`src/rtl/integral_box_sum_sched_if.sv`:
```
// -----------------------------------------------------------------------------
// integral_box_sum_sched_if
// Bundles the three channels of the box-sum query scheduler:
//   - query request: req_valid/req_ready with an inclusive rectangle
//     (req_x0, req_y0, req_x1, req_y1), plus frame_ready from the integral
//     compute block
//   - shared integral M10K read port: mem_rd_req/mem_rd_gnt/mem_rd_addr/
//     mem_rd_data
//   - response: rsp_valid/rsp_ready carrying rsp_sum and rsp_err
// Modports:
//   slave  - the scheduler (serves queries and drives the read request)
//   master - the surrounding system (requesters, memory mux, consumer)
// -----------------------------------------------------------------------------
interface integral_box_sum_sched_if #(
   parameter int ADDR_W = 17,
   parameter int DATA_W = 25
);
   logic              req_valid;
   logic              req_ready;
   logic [8:0]        req_x0;
   logic [7:0]        req_y0;
   logic [8:0]        req_x1;
   logic [7:0]        req_y1;
   logic              frame_ready;
   logic              mem_rd_req;
   logic              mem_rd_gnt;
   logic [ADDR_W-1:0] mem_rd_addr;
   logic [DATA_W-1:0] mem_rd_data;
   logic              rsp_valid;
   logic              rsp_ready;
   logic [DATA_W-1:0] rsp_sum;
   logic              rsp_err;

   modport slave (
      input  req_valid, req_x0, req_y0, req_x1, req_y1, frame_ready,
      input  mem_rd_gnt, mem_rd_data, rsp_ready,
      output req_ready, mem_rd_req, mem_rd_addr, rsp_valid, rsp_sum, rsp_err
   );

   modport master (
      output req_valid, req_x0, req_y0, req_x1, req_y1, frame_ready,
      output mem_rd_gnt, mem_rd_data, rsp_ready,
      input  req_ready, mem_rd_req, mem_rd_addr, rsp_valid, rsp_sum, rsp_err
   );
endinterface

```
`src/rtl/integral_box_sum_sched.sv`:
```
// -----------------------------------------------------------------------------
// integral_box_sum_sched
// Rectangle-sum query scheduler for a shared integral-image M10K read port.
// Accepts one inclusive rectangle, validates it, issues up to four corner reads
// (D, B, C, A) through a request/grant port that may stall, accumulates
// D - B - C + A as the data returns, and presents the sum (or an error) on a
// valid/ready response channel.
// Ports:
//   clk_50 - system clock, rising edge
//   reset  - synchronous, active-high
//   bus    - integral_box_sum_sched_if.slave (query, read port, response)
// -----------------------------------------------------------------------------
module integral_box_sum_sched #(
   parameter int IMG_WIDTH  = 320,
   parameter int IMG_HEIGHT = 240,
   parameter int ADDR_W     = 17,
   parameter int DATA_W     = 25,
   parameter int READ_LAT   = 2
) (
   input  logic                          clk_50,
   input  logic                          reset,
   integral_box_sum_sched_if.slave       bus
);

   localparam int         ACC_W = DATA_W + 2;
   localparam logic [8:0] X_LIM = 9'(IMG_WIDTH);
   localparam logic [7:0] Y_LIM = 8'(IMG_HEIGHT);

   typedef enum logic [2:0] {
      S_IDLE  = 3'd0,
      S_CHECK = 3'd1,
      S_ISSUE = 3'd2,
      S_WAIT  = 3'd3,
      S_RESP  = 3'd4
   } state_t;

   state_t                   state_r;
   logic [8:0]               x0_r, x1_r;
   logic [7:0]               y0_r, y1_r;
   logic [ADDR_W-1:0]        addr_q_r [4];
   logic [2:0]               n_r;
   logic [2:0]               idx_r;
   logic [2:0]               ret_cnt_r;
   logic [READ_LAT-1:0]      tag_v_r;
   logic [READ_LAT-1:0]      tag_n_r;
   logic signed [ACC_W-1:0]  acc_r;
   logic                     stale_r;
   logic                     ready_r;
   logic                     rd_req_r;
   logic [ADDR_W-1:0]        rd_addr_r;
   logic                     rsp_valid_r;
   logic [DATA_W-1:0]        rsp_sum_r;
   logic                     rsp_err_r;

   logic                     arrive_s;
   logic signed [ACC_W-1:0]  data_ext_s;
   logic signed [ACC_W-1:0]  acc_next_s;
   logic [2:0]               ret_next_s;
   logic [2:0]               idx_inc_s;
   logic                     fire_s;
   logic                     fire_neg_s;
   logic                     stale_next_s;
   logic                     check_err_s;
   logic [ADDR_W-1:0]        addr_d_s, addr_b_s, addr_c_s, addr_a_s;

   // Row-major integral address of a corner.
   function automatic logic [ADDR_W-1:0] corner_addr(input logic [8:0] x, input logic [7:0] y);
      corner_addr = ADDR_W'(y) * ADDR_W'(IMG_WIDTH) + ADDR_W'(x);
   endfunction

   // req_ready is forced low while reset is held so it is 0 during reset and
   // 1 in the very first cycle after it.
   assign bus.req_ready   = ready_r & ~reset;
   assign bus.mem_rd_req  = rd_req_r;
   assign bus.mem_rd_addr = rd_addr_r;
   assign bus.rsp_valid   = rsp_valid_r;
   assign bus.rsp_sum     = rsp_sum_r;
   assign bus.rsp_err     = rsp_err_r;

   assign arrive_s     = tag_v_r[READ_LAT-1];
   assign data_ext_s   = $signed({2'b00, bus.mem_rd_data});
   assign ret_next_s   = ret_cnt_r + {2'b00, arrive_s};
   assign idx_inc_s    = idx_r + 3'd1;
   assign fire_s       = (state_r == S_ISSUE) && bus.mem_rd_gnt;
   // Corner list slots are always ordered D,B|C,C,A so the sign follows the slot.
   assign fire_neg_s   = (idx_r == 3'd1) || (idx_r == 3'd2);
   assign stale_next_s = stale_r | (((state_r == S_ISSUE) || (state_r == S_WAIT)) && !bus.frame_ready);
   assign check_err_s  = (x1_r < x0_r) || (y1_r < y0_r) || (x1_r >= X_LIM) ||
                         (y1_r >= Y_LIM) || !bus.frame_ready;

   assign addr_d_s = corner_addr(x1_r, y1_r);
   assign addr_b_s = corner_addr(x0_r - 9'd1, y1_r);
   assign addr_c_s = corner_addr(x1_r, y0_r - 8'd1);
   assign addr_a_s = corner_addr(x0_r - 9'd1, y0_r - 8'd1);

   // Signed accumulation of the returning corner word.
   always_comb begin
      acc_next_s = acc_r;
      if (arrive_s) begin
         if (tag_n_r[READ_LAT-1]) begin
            acc_next_s = acc_r - data_ext_s;
         end else begin
            acc_next_s = acc_r + data_ext_s;
         end
      end else begin
         acc_next_s = acc_r;
      end
   end

   // Query FSM, read issue, return-tag pipeline and registered outputs.
   always_ff @(posedge clk_50) begin
      if (reset) begin
         state_r     <= S_IDLE;
         x0_r        <= 9'd0;
         x1_r        <= 9'd0;
         y0_r        <= 8'd0;
         y1_r        <= 8'd0;
         for (int i = 0; i < 4; i++) addr_q_r[i] <= '0;
         n_r         <= 3'd0;
         idx_r       <= 3'd0;
         ret_cnt_r   <= 3'd0;
         tag_v_r     <= '0;
         tag_n_r     <= '0;
         acc_r       <= '0;
         stale_r     <= 1'b0;
         ready_r     <= 1'b1;
         rd_req_r    <= 1'b0;
         rd_addr_r   <= '0;
         rsp_valid_r <= 1'b0;
         rsp_sum_r   <= '0;
         rsp_err_r   <= 1'b0;
      end else begin
         tag_v_r[0] <= fire_s;
         tag_n_r[0] <= fire_neg_s;
         for (int k = 1; k < READ_LAT; k++) begin
            tag_v_r[k] <= tag_v_r[k-1];
            tag_n_r[k] <= tag_n_r[k-1];
         end
         acc_r     <= acc_next_s;
         ret_cnt_r <= ret_next_s;
         stale_r   <= stale_next_s;

         case (state_r)
            S_IDLE: begin
               if (bus.req_valid) begin
                  x0_r    <= bus.req_x0;
                  y0_r    <= bus.req_y0;
                  x1_r    <= bus.req_x1;
                  y1_r    <= bus.req_y1;
                  ready_r <= 1'b0;
                  state_r <= S_CHECK;
               end else begin
                  ready_r <= 1'b1;
               end
            end
            S_CHECK: begin
               acc_r     <= '0;
               ret_cnt_r <= 3'd0;
               stale_r   <= 1'b0;
               idx_r     <= 3'd0;
               if (check_err_s) begin
                  rsp_valid_r <= 1'b1;
                  rsp_err_r   <= 1'b1;
                  rsp_sum_r   <= '0;
                  state_r     <= S_RESP;
               end else begin
                  addr_q_r[0] <= addr_d_s;
                  if ((x0_r != 9'd0) && (y0_r != 8'd0)) begin
                     addr_q_r[1] <= addr_b_s;
                     addr_q_r[2] <= addr_c_s;
                     addr_q_r[3] <= addr_a_s;
                     n_r         <= 3'd4;
                  end else if (x0_r != 9'd0) begin
                     addr_q_r[1] <= addr_b_s;
                     n_r         <= 3'd2;
                  end else if (y0_r != 8'd0) begin
                     addr_q_r[1] <= addr_c_s;
                     n_r         <= 3'd2;
                  end else begin
                     n_r         <= 3'd1;
                  end
                  rd_req_r  <= 1'b1;
                  rd_addr_r <= addr_d_s;
                  state_r   <= S_ISSUE;
               end
            end
            S_ISSUE: begin
               if (bus.mem_rd_gnt) begin
                  idx_r <= idx_inc_s;
                  if (idx_inc_s == n_r) begin
                     rd_req_r <= 1'b0;
                     state_r  <= S_WAIT;
                  end else begin
                     rd_addr_r <= addr_q_r[idx_inc_s[1:0]];
                  end
               end else begin
                  rd_req_r <= 1'b1;
               end
            end
            S_WAIT: begin
               if (ret_next_s == n_r) begin
                  rsp_valid_r <= 1'b1;
                  rsp_err_r   <= stale_next_s;
                  rsp_sum_r   <= stale_next_s ? '0 : acc_next_s[DATA_W-1:0];
                  state_r     <= S_RESP;
               end else begin
                  state_r <= S_WAIT;
               end
            end
            S_RESP: begin
               if (bus.rsp_ready) begin
                  rsp_valid_r <= 1'b0;
                  ready_r     <= 1'b1;
                  state_r     <= S_IDLE;
               end else begin
                  rsp_valid_r <= 1'b1;
               end
            end
            default: begin
               state_r <= S_IDLE;
            end
         endcase
      end
   end

endmodule

```
`src/flat_wrapper.sv`:
```
// flat-port wrapper written by rule: the top's interface ports become plain ports
module integral_box_sum_sched_flat 
#(
   parameter int IMG_WIDTH  = 320,
   parameter int IMG_HEIGHT = 240,
   parameter int ADDR_W     = 17,
   parameter int DATA_W     = 25,
   parameter int READ_LAT   = 2
)
  (clk_50, reset, bus_req_valid, bus_req_x0, bus_req_y0, bus_req_x1, bus_req_y1, bus_frame_ready, bus_mem_rd_gnt, bus_mem_rd_data, bus_rsp_ready, bus_req_ready, bus_mem_rd_req, bus_mem_rd_addr, bus_rsp_valid, bus_rsp_sum, bus_rsp_err);
  integral_box_sum_sched_if #(.ADDR_W(ADDR_W), .DATA_W(DATA_W)) bus_i ();
  input  logic clk_50;
  input  logic reset;
  input wire logic [$bits(bus_i.req_valid)-1:0] bus_req_valid;
  input wire logic [$bits(bus_i.req_x0)-1:0] bus_req_x0;
  input wire logic [$bits(bus_i.req_y0)-1:0] bus_req_y0;
  input wire logic [$bits(bus_i.req_x1)-1:0] bus_req_x1;
  input wire logic [$bits(bus_i.req_y1)-1:0] bus_req_y1;
  input wire logic [$bits(bus_i.frame_ready)-1:0] bus_frame_ready;
  input wire logic [$bits(bus_i.mem_rd_gnt)-1:0] bus_mem_rd_gnt;
  input wire logic [$bits(bus_i.mem_rd_data)-1:0] bus_mem_rd_data;
  input wire logic [$bits(bus_i.rsp_ready)-1:0] bus_rsp_ready;
  output wire logic [$bits(bus_i.req_ready)-1:0] bus_req_ready;
  output wire logic [$bits(bus_i.mem_rd_req)-1:0] bus_mem_rd_req;
  output wire logic [$bits(bus_i.mem_rd_addr)-1:0] bus_mem_rd_addr;
  output wire logic [$bits(bus_i.rsp_valid)-1:0] bus_rsp_valid;
  output wire logic [$bits(bus_i.rsp_sum)-1:0] bus_rsp_sum;
  output wire logic [$bits(bus_i.rsp_err)-1:0] bus_rsp_err;
  assign bus_i.req_valid = bus_req_valid;
  assign bus_i.req_x0 = bus_req_x0;
  assign bus_i.req_y0 = bus_req_y0;
  assign bus_i.req_x1 = bus_req_x1;
  assign bus_i.req_y1 = bus_req_y1;
  assign bus_i.frame_ready = bus_frame_ready;
  assign bus_i.mem_rd_gnt = bus_mem_rd_gnt;
  assign bus_i.mem_rd_data = bus_mem_rd_data;
  assign bus_i.rsp_ready = bus_rsp_ready;
  assign bus_req_ready = bus_i.req_ready;
  assign bus_mem_rd_req = bus_i.mem_rd_req;
  assign bus_mem_rd_addr = bus_i.mem_rd_addr;
  assign bus_rsp_valid = bus_i.rsp_valid;
  assign bus_rsp_sum = bus_i.rsp_sum;
  assign bus_rsp_err = bus_i.rsp_err;
  integral_box_sum_sched #(.IMG_WIDTH(IMG_WIDTH), .IMG_HEIGHT(IMG_HEIGHT), .ADDR_W(ADDR_W), .DATA_W(DATA_W), .READ_LAT(READ_LAT)) u_core (.clk_50(clk_50), .reset(reset), .bus(bus_i));
endmodule
```
`config.mk`:
```
export PLATFORM = asap7
export DESIGN_NAME = integral_box_sum_sched_flat
export DESIGN_NICKNAME = d
export VERILOG_FILES = /design/src/rtl/integral_box_sum_sched_if.sv /design/src/rtl/integral_box_sum_sched.sv /design/src/flat_wrapper.sv
export SDC_FILE = /design/constraint.sdc
export NUM_CORES = 1
export LEC_CHECK = 0
export BUFFER_PORTS_ARGS = -buffer_cell BUFx4_ASAP7_75t_R
export CAP_MARGIN = 40
export CORE_ASPECT_RATIO = 1.25
export CORE_MARGIN = 2.5
export CORE_UTILIZATION = 25
export CORNER = TC
export DETAILED_ROUTE_END_ITERATION = 6
export HOLD_SLACK_MARGIN = 5.0
export MAX_ROUTING_LAYER = M5
export PLACE_DENSITY = 0.52
export SLEW_MARGIN = 10
export SYNTH_ARGS = -nofsm -noshare
export SYNTH_HDL_FRONTEND = slang
export SYNTH_SLANG_ARGS = --single-unit
```
`constraint.sdc`:
```
# times in ps, capacitances in fF
create_clock -name clk_50 -period 1355 [get_ports clk_50]
set_input_delay 338.75 -clock clk_50 [delete_from_list [all_inputs] [get_ports clk_50]]
set_output_delay 338.75 -clock clk_50 [all_outputs]
set_load 3 [all_outputs]
```
==> flow_summary.toml, run 1 <==
[run_status]
status = "complete, no violations"

[sta]
setup_viol = 0
max_freq_mhz = 1310
slew_headroom = 0.229
rsz0062_at_grt = "false"
worst_pin_slew_ps = 247
period_needed_ps = 764
skew_ps = 8.86
finalSetupTns_ps = 0
drv_slew = 0
hold_viol = 0
min_period_over_period = 0.564

[worst_setup_path]
crit_type = "primary input to output pin"
crit_path_end_kind = "output pin"
crit_fanout = 18
cp-start-kind = "primary input"
required_ps = 1016
critPathArrivalTime_ps = 426

[pwr]
pwr-share-seq = 0.345
switching_share = 0.330
pwr_density_cell_mw_per_mm2 = 2740
p_clk_frac = 0.329
p_leak_nw = 194
switching_power_mw = 0.186
pwr-share-comb = 0.326
max-vdd-ir-drop_uv = 1050
p_int_mw = 0.379

[yosys]
ys_warn_count = 1
seq_area_frac_synth = 0.298
postSynthCellCount = 1436
syn_nets = 1517
synth_cell_type_count = 43
synth_ff_type = "DFFHQNx1"
synth_area_um2 = 186
synth_area_per_cell_um2 = 0.130
ys_seq_elements = 190
synthArstFlopShare = 0

[clocking]
numCtsBuffers = 17
h-tree-depth = 4
clk_pin_slew_ps = 16
post_cts_resized = 0
cts_buffer_depth = 2
clk_latency_ps = 84
hold_buffers = 0
cts.sinks = 190
cts_tree = "built"
cts_setup_buffers = 0
root_buffer = "BUFx8"

[cells_and_area]
drive_above_1_share = 0.432
post-route-util = 0.281
area_growth_pct = 11.0
fill_cells = 3212
num_antenna_cells = 0
nets = 1560

[hold_path]
hold_path_class = "flop to flop"

[routing]
wl_m4_um = 366
drt_iter0_drc = 292
wl_per_cell_um = 2.65
detail-route-antenna-nets = 0
wl_m3_um = 2160
first_pass_iters = 5
routed_wl_um = 4540
wl_m2_um = 1950
routed-via-count = 12801
drcViolationCount = 0
viasPerCell = 7.46

[global_routing]
grt_pass1_wl_um = 6850
grt_overflow = 0
grt_max_degree = 44
groute.usage.overall = 0.0671
grt_pass1_vias = 11705

[die]
num_rows = 112
io_pins = 111
die_h_um = 35.5
core_um2 = 736
initial_core_util = 0.253
fp.dieW_um = 29.4
die-area_mm2 = 0.00104

[placement]
hpwl_um = 3480
io_buffers = 110
gpl.final_weighted_congestion = 0.604

[flow_run]
cap_violations = 0
[critical path: stages]
cell	delay (ps)
BUFx4	36
NOR2x1	17
BUFx4	31
[metal layers]
layer  GRT usage  vias up  part of all wire
M1             -     5028                 -
M4        0.0176       50             0.081
M3         0.101      486              0.48
M6             -        0                 0
M2         0.124     7237              0.43
M5       0.00729        0             0.013
M7             -        -                 0
[final timing paths]
kind | slack [ps] | cells past startpoint | start | to
hold / removal | 49 | 1 | u_core.tag_v_r[0]$_SDFF_PP0_ | u_core.tag_v_r[1]$_SDFF_PP0_
setup reg to reg | 623 | 14 | u_core.y0_r[4]$_SDFFE_PP0P_ | u_core.addr_q_r[1][15]$_DFFE_PP_
hold reg to reg | 49 | 1 | u_core.tag_v_r[0]$_SDFF_PP0_ | u_core.tag_v_r[1]$_SDFF_PP0_
setup / recovery | 591 | 3 | reset | bus_req_ready
[flip-flops by register name (all words and copies together) (netlist names)]
register,cells
u_core.y0_r,8
u_core.bus.mem_rd_req,1
u_core.bus.rsp_sum,25
u_core.x0_r,9
u_core.stale_r,1
u_core.acc_r,25
u_core.ret_cnt_r,3
u_core.state_r,3
u_core.ready_r,1
u_core.bus.rsp_valid,1
u_core.x1_r,9
u_core.bus.mem_rd_addr,17
u_core.tag_v_r,2
u_core.n_r,3
u_core.idx_r,3
u_core.bus.rsp_err,1
u_core.tag_n_r,2
u_core.addr_q_r,68
u_core.y1_r,8
[layout make-up]
class,count,area (µm²),area share
multi-input combinational,1016,118,0.570
sequential,190,55.4,0.268
tap,224,6.53,0.0316
clock buffer,21,6.46,0.0312
clock inverter,11,2.30,0.0111
inverter,135,5.92,0.0286
timing repair buffer,119,12.2,0.0592
[cell usage in the layout (no fill, tap or decap), types with 50 or more instances in the layout]
master    synthesis  layout
OR2x2            56      56
OAI22x1          73      73
OA21x2           59      59
NOR2x1           64      64
OR3x1            50      50
XNOR2x2         100     100
BUFx4             0     110
INVx1           135     134
NAND2x1          73      73
DFFHQNx1        190     190
AO21x1           74      73
OA211x2          90      90
AND2x2           89      89
[kinds of logic (layout without fill, tap and decap cells)]
kind of cell / Yosys count / after routing / share of synthesized area
flip-flops: 190 / 190 / 0.298
XOR/XNOR: 146 / 146 / 0.126
adder cells (fa/ha/maj): 37 / 37 / 0.0323
AO/OA/AOI/OAI: 411 / 411 / 0.270
AND/OR/NAND/NOR: 422 / 422 / 0.205
buffers and inverters: 230 / 286 / 0.0696
[cell usage after synthesis (3+ instances only)]
cell      instances  area share
NAND2x1          73       0.034
OAI22x1          73       0.057
OA211x2          90       0.056
OA21x2           59       0.032
XOR2x2           45       0.039
OR5x1             4      0.0025
BUFx3             4      0.0019
AND4x1           11      0.0060
AOI22x1           5      0.0039
OA31x2           11       0.013
BUFx2            90       0.035
OR2x2            56       0.026
OAI21x1          21       0.013
AND3x1           42       0.020
AO211x2           3      0.0038
AO32x1           10      0.0063
AOI21x1          20       0.013
AOI211x1          5      0.0047
DFFHQNx1        190        0.30
OR3x1            50       0.023
XNOR2x2         100       0.086
OA222x2           3      0.0028
AO22x1           15       0.011
AND2x2           89       0.042
OR4x1            21       0.012
INVx1           135       0.032
NOR2x1           64       0.030
NAND3x1           7      0.0060
OA22x2            8      0.0063
FAx1             16       0.018
MAJx2            21       0.015
AO221x1           9      0.0070
AND5x1            3      0.0019
AO21x1           74       0.035
[power groups by stage]
stage,clock network (mW),logic [mW],registers [mW]
detailed placement,0,0.185,0.201
global placement,0,0.184,0.201
global route,0.194,0.193,0.196
CTS,0.189,0.185,0.195
finish,0.186,0.184,0.195
floorplan,0,0.168,0.195
[through the flow]
step                worst slack (ps)  power, mW  hold slack [ps]  instances  cell area (µm²)
floorplan                        561      0.363             48.9       1436              186
detailed placement               515      0.386             49.2       1684              198
finish                           591      0.566             48.7       1716              207
global route                     586      0.583             49.8       1716              207
global placement                 516      0.385             49.4       1683              198
CTS                              588      0.570             49.2       1716              207
Note: power is estimated with default switching activity, not from simulation.
==> inputs of run 2 (changes only) <==
Clock period 1355 ps to 775 ps, I/O delays scaled along.
==> run 2 against run 1 <==
Compared with the run above: total power grew 78%; worst setup slack lost 500 ps; die area is the same; clock skew grew 4.7 ps; first-iteration DRC count grew 14%; flip-flop and latch count is the same; clock-buffer cell count is the same; sequential share of layout area shrank 0.090 points; hold slack gained 0.17 ps; global-route usage grew 0.060 points; critical path type is now flop to flop.
==> flow_summary.toml, run 2 (synthesis gave the netlist of run 1 again) <==
[sta]
min_period_over_period = 0.889
worst_pin_slew_ps = 250
max_freq_mhz = 1450
drv_slew = 0
rsz0062_at_grt = "false"
setup_viol = 0
slew_headroom = 0.220
holdWs_ps = 48.9
skew_ps = 13.5
finalSetupTns_ps = 0
hold_viol = 0
period_needed_ps = 689

[pwr]
p_leak_nw = 195
max-vdd-ir-drop_uv = 2050
switching_share = 0.332
pwr-share-comb = 0.325
p_clk_frac = 0.339
switching_power_mw = 0.335
p_int_mw = 0.673
pwr_density_cell_mw_per_mm2 = 4860
pwr-share-seq = 0.336

[routing]
wl_m4_um = 341
routed-via-count = 13017
viasPerCell = 7.55
drt_iter0_drc = 334
detail-route-antenna-nets = 0
drcViolationCount = 0
routed_wl_um = 4580
wl_per_cell_um = 2.65
first_pass_iters = 4
wl_m3_um = 2170
wl_m2_um = 1990

[die]
num_rows = 112
die_h_um = 35.5
die-area_mm2 = 0.00104
fp.dieW_um = 29.4
io_pins = 111
initial_core_util = 0.253
core_um2 = 736

[global_routing]
grt_overflow = 0
groute.usage.overall = 0.0677
grt_max_degree = 52
grt_pass1_wl_um = 6880
grt_pass1_vias = 11784

[hold_path]
hold_path_depth = 1
hold_path_class = "flop to flop"
whs_endpoint = "u_core.tag_v_r[1]$_SDFF_PP0_"
hold_start = "u_core.tag_v_r[0]$_SDFF_PP0_"

[worst_setup_path]
crit_path_end_kind = "flop"
cp-start-kind = "flop"
regToRegEndpoint = "u_core.addr_q_r[1][15]$_DFFE_PP_"
reg2reg_setup_slack_ps = 86
startpoint = "u_core.y0_r[0]$_SDFFE_PP0P_"
critPathArrivalTime_ps = 757
required_ps = 843
reg2reg_depth = 16
timing.rr.start = "u_core.y0_r[0]$_SDFFE_PP0P_"
crit_type = "flop to flop"
crit_fanout = 10

[placement]
io_buffers = 110
dp_cells = 1692
placed_area_um2 = 198
hpwl_um = 3490
gpl.final_weighted_congestion = 0.600

[clocking]
clk_latency_ps = 88
numCtsBuffers = 17
hold_buffers = 0
cts_buffer_depth = 2
h-tree-depth = 4
cts_tree = "built"
cts_setup_buffers = 0
post_cts_resized = 0
clk_pin_slew_ps = 17
root_buffer = "BUFx8"
cts.sinks = 190

[cells_and_area]
layout_common_cells = "190 x DFFHQNx1, 134 x INVx1, 110 x BUFx4"
num_antenna_cells = 0
drive_above_1_share = 0.435
multi_input_area_um2 = 118
nets = 1568
final_common_cell = "DFFHQNx1"
top_register = "u_core.addr_q_r"
final_area_um2 = 207
largest_register_ffs = 68
seq_area_um2 = 55.4
post-route-util = 0.282
area_growth_pct = 11.4
fill_cells = 3270
final_cells = 1724

[flow_run]
cap_violations = 0

[run_status]
status = "complete, no violations"
run 2: cell count changes in the layout (fill, tap and decap cells not counted):
cell,previous run,this run
INVx5,2,1
INVx3,2,1
INVx6,2,1
BUFx16f,17,16
BUFx10,1,0
CKINVDCx6p67,3,2
BUFx3,8,16
BUFx6f,0,1
BUFx24,2,3
INVx8,0,4
run 2: how the worst max path moves through the flow:
stage	end	slack, ps	depth (start not counted)
CTS	u_core.addr_q_r[1][15]$_DFFE_PP_	87	16
finish	u_core.addr_q_r[1][15]$_DFFE_PP_	86	16
detailed placement	u_core.bus.rsp_sum[21]$_SDFFE_PP0P_	80	13
global route	u_core.addr_q_r[1][15]$_DFFE_PP_	64	16
floorplan	u_core.bus.rsp_sum[21]$_SDFFE_PP0P_	126	14
global placement	u_core.bus.rsp_sum[21]$_SDFFE_PP0P_	79	13
run 2: final cells by class:
cell class / count / area share
sequential: 190 / 0.267
multi-input combinational: 1016 / 0.568
clock inverter: 11 / 0.0108
tap: 224 / 0.0315
clock buffer: 21 / 0.0323
inverter: 135 / 0.0285
timing repair buffer: 127 / 0.0616
run 2: stage by stage:
step / setup WS, ps / total power, mW
floorplan: 126 / 0.634
finish: 86.0 / 1.01
global placement: 78.6 / 0.676
detailed placement: 79.9 / 0.678
global route: 64.2 / 1.04
CTS: 87.0 / 1.01
run 2: power by group through the flow:
stage	sequential [mW]	combinational [mW]	clock, mW
floorplan	0.340	0.294	0
global placement	0.348	0.328	0
detailed placement	0.349	0.329	0
CTS	0.339	0.330	0.345
global route	0.340	0.344	0.355
finish	0.339	0.328	0.342
run 2: worst max-delay path: stages, from the launching register on:
cell      delay, ps
DFFHQNx1         83
NAND2x1          45
AOI21x1          18
AO21x1           27
XNOR2x2          32
FAx1             31
FAx1             77
INVx1            41
AND2x2           37
OA211x2          32
OA22x2           25
OR4x1            36
AND5x1           36
AND2x2           29
FAx1             59
OA211x2          43
AOI21x1          14
run 2: per-layer routing:
| layer | global-route usage | vias up | share of wire |
|---|---|---|---|
| M7 | - | - | 0 |
| M6 | - | 0 | 0 |
| M5 | 0.0110 | 0 | 0.016 |
| M4 | 0.0163 | 67 | 0.075 |
| M3 | 0.102 | 492 | 0.48 |
| M2 | 0.124 | 7415 | 0.43 |
| M1 | - | 5043 | - |
==> inputs of run 3 (changes only) <==
Settings changed: CELL_PAD_IN_SITES_DETAIL_PLACEMENT set to 1, CELL_PAD_IN_SITES_GLOBAL_PLACEMENT set to 1, PLACE_DENSITY 0.52 to 0.59.
==> run 3 against run 2 <==
Compared with the run above: flip-flop and latch count unchanged; total power decreased by 2.2%; highest routed layer unchanged; die area unchanged; clock power decreased by 7.6%; sequential power about the same; cell count increased by 0.17%; critical endpoint unchanged.
==> flow_summary.toml, run 3 (synthesis gave the netlist of run 1 again) <==
[clocking]
hold_buffers = 0
clk_latency_ps = 88
cts_tree = "built"
h-tree-depth = 4
cts.sinks = 190
clk_pin_slew_ps = 15
post_cts_resized = 0
root_buffer = "BUFx8"
numCtsBuffers = 17
cts_setup_buffers = 0
cts_buffer_depth = 2

[worst_setup_path]
required_ps = 844
crit_buf_inv = 2
crit_path_end_kind = "flop"
crit_top_cell = "FAx1"
crit_path_max_incr_delay_ps = 84
critPathArrivalTime_ps = 745
crit_chain = "NAND2x1 -> AOI21x1 -> AO21x1 -> XNOR2x2 -> FAx1 -> FAx1 -> BUFx3 -> INVx1 -> AND2x2 -> OA211x2 -> OA22x2 -> OR4x1 -> AND5x1 -> AND2x2 -> FAx1 -> OA211x2 -> AOI21x1"
crit_fanout = 10
cp_slowest_cell = "DFFHQNx1"
cp-start-kind = "flop"
crit_type = "flop to flop"
cp_top_family = "simple AND/OR/NAND/NOR gates"

[sta]
rsz0062_at_grt = "false"
worst_pin_slew_ps = 237
holdWs_ps = 43.5
finalSetupTns_ps = 0
slew_headroom = 0.259
setup_viol = 0
skew_ps = 14.4
period_needed_ps = 676
max_freq_mhz = 1480
drv_slew = 0
min_period_over_period = 0.872
hold_viol = 0

[global_routing]
busiest_layer = "M2"
grt_pass1_wl_um = 7120
grt_overflow = 0
groute.usage.overall = 0.0696
use_m3 = 0.108
grt_pass1_vias = 12371
grt_max_degree = 68
grt.m4_usage = 0.0205
grtUsagem2 = 0.121

[die]
initial_core_util = 0.253
num_rows = 112
die-area_mm2 = 0.00104
core_um2 = 736
die_h_um = 35.5
io_pins = 111
fp.dieW_um = 29.4

[pwr]
pwr_density_cell_mw_per_mm2 = 4780
power_mw = 0.986
p_leak_nw = 195
max-vdd-ir-drop_uv = 1660

[cells_and_area]
largest_register_ffs = 68
final_common_cell = "DFFHQNx1"
layout_common_cells = "190 x DFFHQNx1, 134 x INVx1, 110 x BUFx4"
area_growth_pct = 10.9
final_cells = 1727
drive_above_1_share = 0.436
final_area_um2 = 207
num_antenna_cells = 0
nets = 1571
top_register = "u_core.addr_q_r"

[routing]
wl_per_cell_um = 2.71
first_pass_iters = 4
routed_wl_um = 4680
routed-via-count = 12851
viasPerCell = 7.44
detail-route-antenna-nets = 0
drt_iter0_drc = 300
drcViolationCount = 0

[placement]
dp_cells = 1693
placed_area_um2 = 199
io_buffers = 110
hpwl_um = 3640
gpl.final_weighted_congestion = 0.592

[hold_path]
hold_path_class = "flop to flop"

[flow_run]
cap_violations = 0

[run_status]
status = "complete, no violations"
run 3: worst paths after layout:
check                               startpoint                          endpoint  slack (ps)  depth (start not counted)
setup / recovery   u_core.y0_r[0]$_SDFFE_PP0P_  u_core.addr_q_r[1][15]$_DFFE_PP_          99                         17
hold / removal    u_core.tag_n_r[0]$_SDFF_PP0_      u_core.tag_n_r[1]$_SDFF_PP0_          43                          1
setup reg to reg   u_core.y0_r[0]$_SDFFE_PP0P_  u_core.addr_q_r[1][15]$_DFFE_PP_          99                         17
hold reg to reg   u_core.tag_n_r[0]$_SDFF_PP0_      u_core.tag_n_r[1]$_SDFF_PP0_          43                          1
run 3: cell type report:
class                   instances  area [µm²]
fillers                      3723         530
multi-input cells            1016         118
flip-flops and latches        190        55.4
repair buffers                130        13.2
well taps                     224        6.53
clock buffers                  22        6.34
inverters                     135        5.92
clock inverters                10        1.33
run 3: where the power goes:
group	internal, mW	switching [mW]
registers	0.318	0.0221
logic	0.160	0.170
clock network	0.182	0.134
total	0.660	0.326
run 3: metrics by stage:
stage	setup slack, ps	utilization
finish	99.1	0.280
detailed placement	77.8	0.270
global placement	77.4	0.270
global route	62.9	0.280
CTS	86.6	0.280
floorplan	126	-
run 3: per-layer routing:
| layer | up-vias | routed length, µm |
|---|---|---|
| M7 | - | 0 |
| M6 | 0 | 0 |
| M5 | 0 | 82 |
| M4 | 62 | 348 |
| M3 | 437 | 2260 |
| M2 | 7301 | 1990 |
| M1 | 5051 | - |
